--- src/rtl/sudoku_pkg.sv ---
// Shared definitions for the sudoku search tiles.
//   GRID_LEN      : number of candidate values per cell (one-hot bus width)
//   tile_state_e  : search FSM state encoding
//   rotl1         : rotate a GRID_LEN one-hot vector left by one, MSB wraps to bit 0
//   lowest_set    : isolate the lowest set bit; an all-zero input yields bit 0
package sudoku_pkg;

  localparam int GRID_LEN = 9;

  typedef enum logic [1:0] {
    ST_IDLE     = 2'd0,
    ST_SCAN     = 2'd1,
    ST_DONE_FWD = 2'd2,
    ST_DONE_BAK = 2'd3
  } tile_state_e;

  function automatic logic [GRID_LEN-1:0] rotl1(input logic [GRID_LEN-1:0] x);
    return {x[GRID_LEN-2:0], x[GRID_LEN-1]};
  endfunction

  function automatic logic [GRID_LEN-1:0] lowest_set(input logic [GRID_LEN-1:0] x);
    logic [GRID_LEN-1:0] r;
    r = x & (~x + GRID_LEN'(1));
    if (r == '0) r = GRID_LEN'(1);
    return r;
  endfunction

endpackage

--- src/rtl/search_tile_rotator.sv ---
// onehot_rotator: combinational helper for the search pointer.
//   ptr_i     : current one-hot pointer
//   rowbias_i : requested start position for a fresh search
//   rot_o     : ptr_i rotated left by one (bit LEN-1 wraps to bit 0)
//   pick_o    : lowest set bit of rowbias_i, or bit 0 when rowbias_i is zero
module onehot_rotator
  import sudoku_pkg::*;
#(
  parameter int LEN = GRID_LEN
) (
  input  logic [LEN-1:0] ptr_i,
  input  logic [LEN-1:0] rowbias_i,
  output logic [LEN-1:0] rot_o,
  output logic [LEN-1:0] pick_o
);

  logic [LEN-1:0] iso;

  assign rot_o  = {ptr_i[LEN-2:0], ptr_i[LEN-1]};
  // x & -x isolates the lowest set bit; zero falls back to bit 0
  assign iso    = rowbias_i & (~rowbias_i + LEN'(1));
  assign pick_o = (rowbias_i == '0) ? LEN'(1) : iso;

endmodule

--- src/rtl/search_tile.sv ---
// search_tile: one cell of a token-passing backtracking sudoku solver.
// On a token pulse the tile scans its candidate values, one per cycle, starting
// either at rowbias (fresh descent) or just past its last committed value.
// The first value not held by a peer and not already tried this descent is
// committed and the token goes forward; if all LEN candidates are blocked the
// tile clears itself and sends the token back.
//
// Token handshake: myturn_i is a single-cycle pulse accepted only in IDLE
// (ignored otherwise, nothing is queued). Exactly one of passfwd_o / passbak_o
// answers each accepted token, as a single-cycle pulse; updaterowbias_o
// accompanies passbak_o. All outputs come from registers.
//
// Ports:
//   clock_i         : clock, rising edge
//   reset_i         : synchronous active-low reset
//   myturn_i        : token pulse, starts a search
//   occupiedmask_i  : values held by peer tiles, sampled each SCAN cycle
//   rowbias_i       : one-hot start position for a fresh search
//   value_o         : committed one-hot value, zero when empty
//   passfwd_o       : commit pulse
//   passbak_o       : exhaustion pulse
//   updaterowbias_o : request for a new rowbias, with passbak_o
//   retries_o       : saturating exhaustion count
//   giveup_o        : high while retries_o == MAX_RETRY
//   state_o         : FSM state (debug)
module search_tile
  import sudoku_pkg::*;
#(
  parameter int LEN       = GRID_LEN,
  parameter int MAX_RETRY = 15,
  parameter int RETRY_W   = $clog2(MAX_RETRY + 1)
) (
  input  logic               clock_i,
  input  logic               reset_i,
  input  logic               myturn_i,
  input  logic [LEN-1:0]     occupiedmask_i,
  input  logic [LEN-1:0]     rowbias_i,
  output logic [LEN-1:0]     value_o,
  output logic               passfwd_o,
  output logic               passbak_o,
  output logic               updaterowbias_o,
  output logic [RETRY_W-1:0] retries_o,
  output logic               giveup_o,
  output logic [1:0]         state_o
);

  localparam int STEP_W = $clog2(LEN + 1);

  tile_state_e        state_q, state_d;
  logic [LEN-1:0]     ptr_q, ptr_d;
  logic [LEN-1:0]     tried_q, tried_d;
  logic [STEP_W-1:0]  step_q, step_d;
  logic [LEN-1:0]     value_q, value_d;
  logic [RETRY_W-1:0] retries_q, retries_d;

  logic [LEN-1:0]     ptr_rot;
  logic [LEN-1:0]     ptr_pick;

  onehot_rotator #(.LEN(LEN)) u_rot (
    .ptr_i     (ptr_q),
    .rowbias_i (rowbias_i),
    .rot_o     (ptr_rot),
    .pick_o    (ptr_pick)
  );

  always_ff @(posedge clock_i) begin
    if (!reset_i) begin
      state_q   <= ST_IDLE;
      ptr_q     <= '0;
      tried_q   <= '0;
      step_q    <= '0;
      value_q   <= '0;
      retries_q <= '0;
    end else begin
      state_q   <= state_d;
      ptr_q     <= ptr_d;
      tried_q   <= tried_d;
      step_q    <= step_d;
      value_q   <= value_d;
      retries_q <= retries_d;
    end
  end

  always_comb begin
    state_d   = state_q;
    ptr_d     = ptr_q;
    tried_d   = tried_q;
    step_d    = step_q;
    value_d   = value_q;
    retries_d = retries_q;

    unique case (state_q)
      ST_IDLE: begin
        if (myturn_i) begin
          state_d = ST_SCAN;
          step_d  = '0;
          // an empty tried mask means a fresh descent: restart from rowbias;
          // otherwise resume just past the value committed last time
          ptr_d   = (tried_q == '0) ? ptr_pick : ptr_rot;
        end
      end
      ST_SCAN: begin
        if ((ptr_q & (occupiedmask_i | tried_q)) == '0) begin
          value_d = ptr_q;
          tried_d = tried_q | ptr_q;
          state_d = ST_DONE_FWD;
        end else if (step_q == STEP_W'(LEN - 1)) begin
          value_d = '0;
          tried_d = '0;
          state_d = ST_DONE_BAK;
          if (retries_q != RETRY_W'(MAX_RETRY)) retries_d = retries_q + RETRY_W'(1);
        end else begin
          ptr_d  = ptr_rot;
          step_d = step_q + STEP_W'(1);
        end
      end
      ST_DONE_FWD: state_d = ST_IDLE;
      ST_DONE_BAK: state_d = ST_IDLE;
      default:     state_d = ST_IDLE;
    endcase
  end

  assign value_o         = value_q;
  assign passfwd_o       = (state_q == ST_DONE_FWD);
  assign passbak_o       = (state_q == ST_DONE_BAK);
  assign updaterowbias_o = (state_q == ST_DONE_BAK);
  assign retries_o       = retries_q;
  assign giveup_o        = (retries_q == RETRY_W'(MAX_RETRY));
  assign state_o         = state_q;

endmodule

--- config.mk ---
export PLATFORM = asap7
export DESIGN_NAME = search_tile
export DESIGN_NICKNAME = d
export VERILOG_FILES = /design/src/rtl/sudoku_pkg.sv /design/src/rtl/search_tile_rotator.sv /design/src/rtl/search_tile.sv
export SDC_FILE = /design/constraint.sdc
export NUM_CORES = 1
export LEC_CHECK = 0
export BUFFER_PORTS_ARGS = -buffer_cell BUFx2_ASAP7_75t_R
export CAP_MARGIN = 20
export CORE_MARGIN = 3
export CORE_UTILIZATION = 58
export CORNER = TC
export CTS_BUF_LIST = BUFx4_ASAP7_75t_R
export DETAILED_ROUTE_END_ITERATION = 10
export PLACE_DENSITY = 0.83
export RECOVER_POWER = 25
export SETUP_SLACK_MARGIN = 5.0
export SLEW_MARGIN = 20
export SYNTH_ARGS = -nofsm -noshare
export SYNTH_HDL_FRONTEND = slang
export SYNTH_SLANG_ARGS = --single-unit
--- constraint.sdc ---
# times in ps, capacitances in fF
create_clock -name clock_i -period 315 [get_ports clock_i]
set_clock_uncertainty 20 [all_clocks]
set_input_delay 15.75 -clock clock_i [delete_from_list [all_inputs] [get_ports clock_i]]
set_output_delay 15.75 -clock clock_i [all_outputs]
set_load 1 [all_outputs]
==> results.md, run 1 <==
- Worst R2R Start: tried_q[4]$_SDFFE_PN0P_
- H-tree depth: 2
- Final setup fails: 0
- Crit path DAT: 322 ps
- Status: completed
- Dpl hpwl: 505.8 um
- Total number of vias: 2279
- Post-CTS setup buffers: 0
- DRC errors left: 0
- Num CTS Buffers: 5
- Worst Hold Launch: rowbias_i[6]
- Max Root-Sink Buffers: 2
- Post-synth top flop: DFFHQNx1
- First-pass GRT wire length: 1.014 mm
- Synth warn: 1
- Root buf cell: BUFx4
- Yosys reg bits: 37
- Pin count of the biggest net entering global routing: 21
- Number of global-route vias before repair: 2145
- Placement Setup Slack: 5.217 ps
- R2r setup slk: 16 ps
- Final Max Slew Viols: 0
- Final antenna-violating net count: 0
- R2r worst-path depth: 6
- HP Class: in2reg
- Synth Net Count: 263
- Crit path max fanout: 9
- Worst VDD drop: 0.003081 V
- Final Routed Wirelength: 624 um
- Clk slew on worst S/H paths: 23 ps
- CTS tree: built
- Core outline area: 47.39 um2
- Worst Setup SP: tried_q[4]$_SDFFE_PN0P_
- Via/cell ratio: 6.664
- Crit. End Element: flop
- Max-Cap Viols: 0
- Yosys cell types: 32
- Mapped Area: 28.99 um2
- Fill cell count: 256
- Average wire per standard cell: 1.825 um
- RSZ-0062 raised after global routing: no
- Share of cells above drive strength 1: 0.3390
- Area Growth Syn to Fin: 18.56%
- Hold path endpoint: ptr_q[6]$_SDFFE_PN0P_
- Remaining Overflow, GRT: 0
- Crit path kind: reg2reg
- Worst Setup Start Kind: flop
- Synth top area share: 0.3722
- Clk Latency, worst-skew pair: 56 ps
- Register area share after synthesis: 0.3722
- CTS sink count: 37
- Slew margin rel.: 0.6356
- Synthesized instance count: 242
- Final min period: 298.5 ps
- Initial Util: 0.6117
- Critical R2R Capture: ptr_q[2]$_SDFFE_PN0P_
- Final Cycle Share: 0.9478
- Fmax: 3350 MHz
- Synth async-reset ratio: 0
- Final Hold Fails: 0
- Placement Rows: 25
- Detailed Routing Iterations Pass 1: 4
- Worst Path Required: 338 ps
- Setup tns final: 0 ps
- Ant. Diodes: 0
- Pleak: 30.69 nW
- Hold path depth: 5
- P per Cell Area: 13230 nW/um2
- Final worst slack: 16.45 ps
- Global placer's final weighted congestion: 0.5047
- Avg Cell Area, Syn: 0.1198 um2
- Area leader, netlist: DFFHQNx1
- Port-buffer cells: 39
- Nets: 312
- Slew at the pin closest to its max-slew limit: 116.6 ps
- Ranking of synthesized cells by area: DFFHQNx1, INVx1, OR3x1, AOI21x1, AO21x1
- Die W: 13.07 um
- Ports: 40
- Die height: 13.07 um
- Total GRT Usage: 0.04549
- Die area: 170.8 um2
- 1st-iter DRT viols: 68
stage by stage:
step | power [mW] | area (um2) | utilization | hold slack [ps] | cells
2_1_floorplan | 0.3476 | 28.99 | - | 11.94 | 242
3_3_place_gp | 0.3774 | 33.15 | 0.6997 | 34.97 | 328
3_5_place_dp | 0.3788 | 33.15 | 0.6997 | 36.03 | 328
4_1_cts | 0.4554 | 34.37 | 0.7252 | 0.3416 | 342
5_1_grt | 0.4706 | 34.37 | 0.7252 | 0.6666 | 342
6_report | 0.4547 | 34.37 | 0.7252 | 1.175 | 342
metal layers:
layer  routed length [um]  GRT usage  share of wire  vias to the layer above
M7                      0          0              0                        -
M6                      0          0              0                        0
M5                     30    0.01494          0.048                        0
M4                     81    0.02605           0.13                       26
M3                    289    0.08733           0.46                      122
M2                    221    0.09305           0.35                     1199
M1                      -          -              -                      932
registers in the layout (all words and copies together) (netlist names):
signal	flops
ptr_q	9
tried_q	9
value_o	9
retries_o	4
step_q	4
state_o	2
worst max-delay path: stages (launching register included):
cell      delay, ps
DFFHQNx1         65
AO21x1           22
AND4x1           42
AND4x2           58
BUFx3            33
OR4x1            18
OA211x2          26
worst max-delay path by stage:
stage	endpoint	depth (start not counted)	slack, ps
finish	ptr_q[2]$_SDFFE_PN0P_	6	16
CTS	ptr_q[4]$_SDFFE_PN0P_	6	18
detailed placement	step_q[3]$_SDFFE_PN0P_	5	5
global placement	step_q[1]$_SDFFE_PN0P_	5	8
floorplan	step_q[3]$_SDFFE_PN0P_	7	23
global route	ptr_q[3]$_SDFFE_PN0P_	6	11
where the power goes:
part           internal [mW]  switching, mW  total (mW)
clock                 0.0321         0.0470      0.0792
sequential             0.171         0.0150       0.186
combinational         0.0864          0.104       0.190
cells in the mapped netlist (all sizes together), types with 2 or more instances:
cell type / n
AO21: 16
OR4: 7
AOI21: 14
AND3: 9
OR3: 22
AND2: 9
OA211: 11
INV: 48
OA21: 8
OAI21: 2
BUF: 11
AND4: 12
AOI211: 2
DFFHQN: 37
OR2: 2
OAI22: 6
NAND2: 12
NOR2: 6
AO33: 2
placed cells by master (no fill, tap or decap), types with 5 or more instances in the layout:
cell type	n
INVx1	46
OAI22x1	6
AND4x1	11
BUFx3	7
AND3x1	9
NOR2x1	5
OR4x1	7
OA211x2	11
BUFx2	45
AOI21x1	14
BUFx4	5
NAND2x1	12
DFFHQNx1	37
AND2x2	7
OR3x1	21
AO21x1	16
OA21x2	8
final cells by class:
type	instances	area (um2)	share of cell area
clock inverters	3	0.2041	0.005940
repair buffers	53	4.039	0.1175
clock buffers	5	0.5103	0.01485
well taps	50	1.458	0.04243
flip-flops and latches	37	10.79	0.3140
inverters	48	2.158	0.06279
multi-input cells	146	15.21	0.4425
cell families after synthesis:
logic type             after synthesis  share of synthesized area
DFF                                 37                     0.3722
and+or+nand+nor                     83                     0.2721
AOI/OAI and AO/OA                   63                     0.2505
buffers and inverters               59                     0.1051
timing repair:
item,4_1_cts,5_1_grt
hold buffers,6,0
gates resized for setup,1,0
endpoints found under the hold margin,9,0
setup endpoints to repair,2,0
(Power assumes the default switching activity.)
==> run 2, diff against run 1 <==
--- a/config.mk
+++ b/config.mk
@@ -5,10 +5,11 @@
 export SDC_FILE = /design/constraint.sdc
 export NUM_CORES = 1
 export LEC_CHECK = 0
+export ABC_AREA = 1
 export BUFFER_PORTS_ARGS = -buffer_cell BUFx2_ASAP7_75t_R
 export CAP_MARGIN = 20
 export CORE_MARGIN = 3
-export CORE_UTILIZATION = 58
+export CORE_UTILIZATION = 59
 export CORNER = TC
 export CTS_BUF_LIST = BUFx4_ASAP7_75t_R
 export DETAILED_ROUTE_END_ITERATION = 10
==> results.md, run 2 <==
- Num CTS Buffers: 5 (unchanged)
- Final antenna-violating net count: 0 (unchanged)
- Slew at the pin closest to its max-slew limit: 105.6 ps (-11.04 ps)
- HP Class: in2reg
- Worst Path Required: 347 ps (+9 ps)
- Clk Latency, worst-skew pair: 56 ps (about the same)
- Average wire per standard cell: 1.728 um (-5.3%)
- RSZ-0062 raised after global routing: no
- Placement Rows: 27 (+8.0%)
- Crit path kind: reg2reg
- Die area: 189.8 um2 (+11%)
- CTS sink count: 37 (unchanged)
- Area Growth Syn to Fin: 20.39%
- Critical R2R Capture: ptr_q[5]$_SDFFE_PN0P_
- Via/cell ratio: 6.103 (-8.4%)
- 1st-iter DRT viols: 58 (-15%)
- Synth warn: 1 (unchanged)
- Number of global-route vias before repair: 2564 (+20%)
- Worst VDD drop: 0.004324 V (+40%)
- First-pass GRT wire length: 1.198 mm (+18%)
- Register area share after synthesis: 0.3024 (-0.06982)
- Slew margin rel.: 0.6701 (+0.03450)
- Global placer's final weighted congestion: 0.5295 (+4.9%)
- Remaining Overflow, GRT: 0 (unchanged)
- Root buf cell: BUFx4
- Ports: 40 (unchanged)
- Most common cell after layout, fill and taps aside: INVx1
- Clk slew on worst S/H paths: 24 ps (about the same)
- Nets: 393 (+26%)
- Pleak: 38.25 nW (+25%)
- Final Hold Fails: 0 (unchanged)
- Most frequent cells in the layout: INVx1, NOR2x1, BUFx2
- Die W: 13.78 um (+5.4%)
- Max-Cap Viols: 0 (unchanged)
- Hold path endpoint: ptr_q[1]$_SDFFE_PN0P_
- Status: completed
- H-tree depth: 2 (unchanged)
- Crit-path cells: AOI21x1 -> NOR2x1 -> INVx1 -> NOR2x1 -> NAND2x1 -> OAI21x1 -> BUFx3 -> OAI21x1 -> NOR2x1
- Dpl hpwl: 625.6 um (+24%)
- Share of cells above drive strength 1: 0.2788 (-0.06022)
- Ant. Diodes: 0 (unchanged)
- Most frequent CP cell: NOR2x1
- Final instance area: 42.95 um2 (+25%)
- Max Root-Sink Buffers: 2 (unchanged)
- P per Cell Area: 16640 nW/um2 (+26%)
- Final Cycle Share: 0.9552 (+0.007458)
- Synth top cells by count: INVx1, NOR2x1, NAND2x1
- Yosys reg bits: 37 (unchanged)
- Yosys cell types: 25 (-22%)
- Crit. End Element: flop
- Worst Setup Start Kind: flop
- Synth Net Count: 323 (+23%)
- Setup tns final: 0 ps (unchanged)
- Ranking of synthesized cells by area: DFFHQNx1, OAI21x1, NOR2x1, NAND2x1, NAND3x1
- Fmax: 3323 MHz (-0.78%)
- R2r setup slk: 14 ps (-2 ps)
- Port-buffer cells: 39 (unchanged)
- Final Max Slew Viols: 0 (unchanged)
- Pin count of the biggest net entering global routing: 17 (-19%)
- Total GRT Usage: 0.04777 (+0.002278)
- Initial Util: 0.6338 (+0.02208)
- Placed Area: 41.48 um2 (+25%)
- DRC errors left: 0 (unchanged)
- Synthesized instance count: 302 (+25%)
- Detailed Routing Iterations Pass 1: 4 (unchanged)
- Max stage delay on crit path: 64 ps (about the same)
- Total number of vias: 2606 (+14%)
- Mapped Area: 35.68 um2 (+23%)
- Area leader, netlist: DFFHQNx1
- Final setup fails: 0 (unchanged)
- Synth async-reset ratio: 0 (unchanged)
- Final Routed Wirelength: 738 um (+18%)
- Synth top area share: 0.3024 (-0.06982)
- Final min period: 300.9 ps (+2.349 ps)
- Crit path DAT: 333 ps (+11 ps)
- Worst Hold Launch: rowbias_i[1]
- R2r worst-path depth: 9 (+3)
- Post-synth top flop: DFFHQNx1
- Avg Cell Area, Syn: 0.1181 um2 (-1.4%)
- CTS tree: built
- Hold path depth: 6 (+1)
- Core outline area: 56.29 um2 (+19%)
- Crit path max fanout: 5 (-4)
- Critical path's slowest cell: DFFHQNx1
- Count leader, synth: INVx1
- Die height: 13.78 um (+5.4%)
- Worst R2R Start: ptr_q[8]$_SDFFE_PN0P_
==> run 2: changes by cell type in the layout (fill, tap and decap cells not counted), sizes merged, moves of 10 or more <==
cell | previous run | this run
NAND2 | 12 | 43
OA211 | 11 | 1
NAND3 | 1 | 19
OR3 | 22 | 3
AO21 | 16 | 1
OAI21 | 2 | 40
NOR2 | 6 | 50
AND4 | 12 | 1
BUF | 58 | 79
==> run 2: layout make-up <==
class                      instances  area, um2
tap                               54      1.575
sequential                        37      10.79
clock inverter                     2     0.1312
fill                             312      13.34
timing repair buffer              73      5.817
clock buffer                       6     0.6124
inverter                          55      2.508
multi-input combinational        200      21.52
==> run 2: worst max-delay path, delay by kind of cell, from the launching register on <==
kind	cells	cell delay, ps
buffers and inverters	2	51
and+or+nand+nor	4	86
DFF	1	64
AOI/OAI and AO/OA	3	73
==> run 2: power by group <==
group	leakage [nW]	internal, mW	switching [mW]
sequential	8.20	0.192	0.0257
combinational	29.2	0.159	0.254
clock	0.844	0.0364	0.0470
total	38.3	0.388	0.327
==> run 2: metrics by stage <==
step / std cells / util / setup WS [ps] / hold slack (ps) / power [mW]
5_1_grt: 427 / 0.7630 / 6.435 / 2.759 / 0.7412
3_5_place_dp: 410 / 0.7369 / 15.52 / 45.92 / 0.6303
3_3_place_gp: 410 / 0.7369 / 16.29 / 45.50 / 0.6272
4_1_cts: 426 / 0.7604 / 11.24 / 0.6435 / 0.7115
2_1_floorplan: 302 / - / 10.06 / 22.88 / 0.5497
6_report: 427 / 0.7630 / 14.10 / 0.4525 / 0.7147
==> run 2: what timing repair did <==
action                     CTS  global route
setup endpoints to repair    0             3
hold buffers                 8             0
hold endpoints to repair    15             0
gates resized for setup      0             1
setup buffers                0             1
==> run 2: routing by layer <==
layer | vias to the layer above | track usage | wire length, um
M1 | 1081 | - | -
M2 | 1334 | 0.09618 | 266
M3 | 145 | 0.09789 | 372
M4 | 44 | 0.01702 | 70
M5 | 2 | 0.01936 | 28
M6 | 0 | 0 | 0
M7 | - | 0 | 0
==> run 2: logic make-up (layout without fill, tap and decap cells) <==
kind of cell           count (synthesis)  in the layout  share of synthesized area
buffers and inverters                 65            136                    0.09604
XOR/XNOR                               5              5                    0.02248
AO/OA/AOI/OAI                         67             67                     0.2166
AND/OR/NAND/NOR                      128            128                     0.3625
flip-flops                            37             37                     0.3024
==> run 2: how the worst max path moves through the flow <==
stage	cells after the start	slack, ps	start	end
floorplan	9	10	state_o[0]$_SDFFE_PN0P_	ptr_q[2]$_SDFFE_PN0P_
global placement	9	16	ptr_q[6]$_SDFFE_PN0P_	retries_o[1]$_SDFFE_PN0P_
detailed placement	9	16	ptr_q[6]$_SDFFE_PN0P_	retries_o[1]$_SDFFE_PN0P_
CTS	9	11	ptr_q[6]$_SDFFE_PN0P_	retries_o[1]$_SDFFE_PN0P_
global route	9	6	ptr_q[8]$_SDFFE_PN0P_	ptr_q[5]$_SDFFE_PN0P_
finish	9	14	ptr_q[8]$_SDFFE_PN0P_	ptr_q[5]$_SDFFE_PN0P_
==> run 3, diff against run 2 <==
--- a/config.mk
+++ b/config.mk
@@ -9,11 +9,11 @@
 export BUFFER_PORTS_ARGS = -buffer_cell BUFx2_ASAP7_75t_R
 export CAP_MARGIN = 20
 export CORE_MARGIN = 3
-export CORE_UTILIZATION = 59
+export CORE_UTILIZATION = 50
 export CORNER = TC
 export CTS_BUF_LIST = BUFx4_ASAP7_75t_R
 export DETAILED_ROUTE_END_ITERATION = 10
-export PLACE_DENSITY = 0.83
+export PLACE_DENSITY = 0.73
 export RECOVER_POWER = 25
 export SETUP_SLACK_MARGIN = 5.0
 export SLEW_MARGIN = 20
==> results.md, run 3 (same netlist as run 2, synthesis figures left out) <==
- Setup tns final: 0 ps (unchanged)
- Fmax: 3382 MHz (+1.8%)
- Die W: 14.45 um (+4.9%)
- Die area: 208.7 um2 (+10%)
- Worst R2R Start: ptr_q[6]$_SDFFE_PN0P_
- Final instance area: 42.88 um2 (-0.17%)
- DRC errors left: 0 (unchanged)
- Initial Util: 0.5262 (-0.1075)
- CTS sink count: 37 (unchanged)
- Port-buffer cells: 39 (unchanged)
- M4 usage: 0.01513 (-0.001881)
- Die height: 14.45 um (+4.9%)
- Worst Hold Launch: rowbias_i[7]
- Hold slack: 1.554 ps (+1.102 ps)
- Post-CTS Resized: 0 (unchanged)
- Average wire per standard cell: 1.672 um (-3.3%)
- Placement Rows: 30 (+11%)
- Crit. End Element: flop
- Pin count of the biggest net entering global routing: 17 (unchanged)
- 1st-iter DRT viols: 21 (-64%)
- Dpl hpwl: 611.2 um (-2.3%)
- Root buf cell: BUFx4
- Worst VDD drop: 0.004470 V (+3.4%)
- Ant. Diodes: 0 (unchanged)
- Clk slew on worst S/H paths: 21 ps (-3 ps)
- Final min period: 295.7 ps (-5.191 ps)
- H-tree depth: 2 (unchanged)
- P per Cell Area: 16330 nW/um2 (-1.9%)
- Area Growth Syn to Fin: 20.19%
- Detailed Routing Iterations Pass 1: 2 (-2)
- Most common cell after layout, fill and taps aside: INVx1
- Ports: 40 (unchanged)
- Fill cell count: 393 (+26%)
- Worst Path Required: 336 ps (-11 ps)
- Total number of vias: 2545 (-2.3%)
- Final std cells w/o fill: 430 (+0.70%)
- Final Cycle Share: 0.9387 (-0.01648)
- Max Root-Sink Buffers: 2 (unchanged)
- Worst Setup Start Kind: flop
- M3 usage: 0.08834 (-0.009554)
- Gr busiest metal: M2
- HP Class: in2reg
- Slew at the pin closest to its max-slew limit: 107.4 ps (+1.818 ps)
- Final setup fails: 0 (unchanged)
- RSZ-0062 raised after global routing: no
- Total GRT Usage: 0.04295 (-0.004818)
- Core outline area: 67.80 um2 (+20%)
- Final Max Slew Viols: 0 (unchanged)
- Slew margin rel.: 0.6644 (-0.005681)
- Routing usage on M2: 0.08838 (-0.007803)
- CTS tree: built
- Most frequent cells in the layout: INVx1, NOR2x1, BUFx2
- Crit path kind: reg2reg
- Crit path max fanout: 5 (unchanged)
- Num CTS Buffers: 5 (unchanged)
- Status: completed
- Final antenna-violating net count: 0 (unchanged)
- Via/cell ratio: 5.919 (-3.0%)
- Nets: 391 (-0.51%)
- Crit path DAT: 317 ps (-16 ps)
- Final Hold Fails: 0 (unchanged)
- Share of cells above drive strength 1: 0.2703 (-0.008550)
- CTS Hold Buffers Added: 8 (unchanged)
- Post-placement cell count: 415 (+1.2%)
- Placed Area: 41.63 um2 (+0.35%)
- Global placer's final weighted congestion: 0.5589 (+5.6%)
- Number of global-route vias before repair: 2494 (-2.7%)
- Pleak: 37.95 nW (-0.79%)
- Clk Latency, worst-skew pair: 55 ps (about the same)
- Post-CTS setup buffers: 0 (unchanged)
- Worst Setup SP: ptr_q[6]$_SDFFE_PN0P_
- Max-Cap Viols: 0 (unchanged)
- Remaining Overflow, GRT: 0 (unchanged)
- Final Routed Wirelength: 719 um (-2.6%)
- First-pass GRT wire length: 1.171 mm (-2.3%)
==> run 3: cell types whose count changed in the layout (fill, tap and decap cells not counted) <==
cell	previous run	this run
BUFx3	24	21
BUFx6f	2	3
INVx3	2	1
NAND2x1	40	41
NAND2x2	3	2
==> run 3: power breakdown <==
part	internal (mW)	switching, mW
Combinational	0.156	0.247
Clock	0.0352	0.0442
Sequential	0.193	0.0249
==> run 3: worst paths after layout <==
path                                    end  slack, ps  cells after the start
setup / recovery  retries_o[2]$_SDFFE_PN0P_         19                      9
hold / removal        ptr_q[7]$_SDFFE_PN0P_          2                      6
setup reg to reg  retries_o[2]$_SDFFE_PN0P_         19                      9
hold reg to reg     value_o[1]$_SDFFE_PN0P_         46                      3
==> run 3: per-layer routing <==
metal	routed length [um]	part of all wire
M6	0	0
M2	270	0.38
M7	0	0
M3	349	0.49
M5	39	0.054
M4	60	0.083
==> run 3: critical path, cell delays in order, from the launching register on <==
cell,delay [ps]
DFFHQNx1,65
INVx1,23
OAI21x1,20
NAND3x1,18
NOR2x1,20
NAND2x1,27
NAND2x1,30
INVx1,30
NAND2x1,15
AOI21x1,13
==> run 3: area by class of cell <==
class / count / area, um2 / share of cell area
Clock buffer: 6 / 0.6124 / 0.01428
Clock inverter: 1 / 0.05832 / 0.001360
Inverter: 55 / 2.508 / 0.05848
Multi-Input combinational cell: 200 / 21.46 / 0.5005
Sequential cell: 37 / 10.79 / 0.2516
Tap cell: 60 / 1.750 / 0.04080
Timing Repair Buffer: 71 / 5.701 / 0.1329
==> run 3: stage by stage <==
stage	power, mW	setup slack (ps)	utilization
CTS	0.7044	18.95	0.6325
detailed placement	0.6273	20.54	0.6140
global placement	0.6250	24.69	0.6140
finish	0.7001	19.29	0.6325
global route	0.7300	5.956	0.6325
floorplan	0.5497	10.06	-
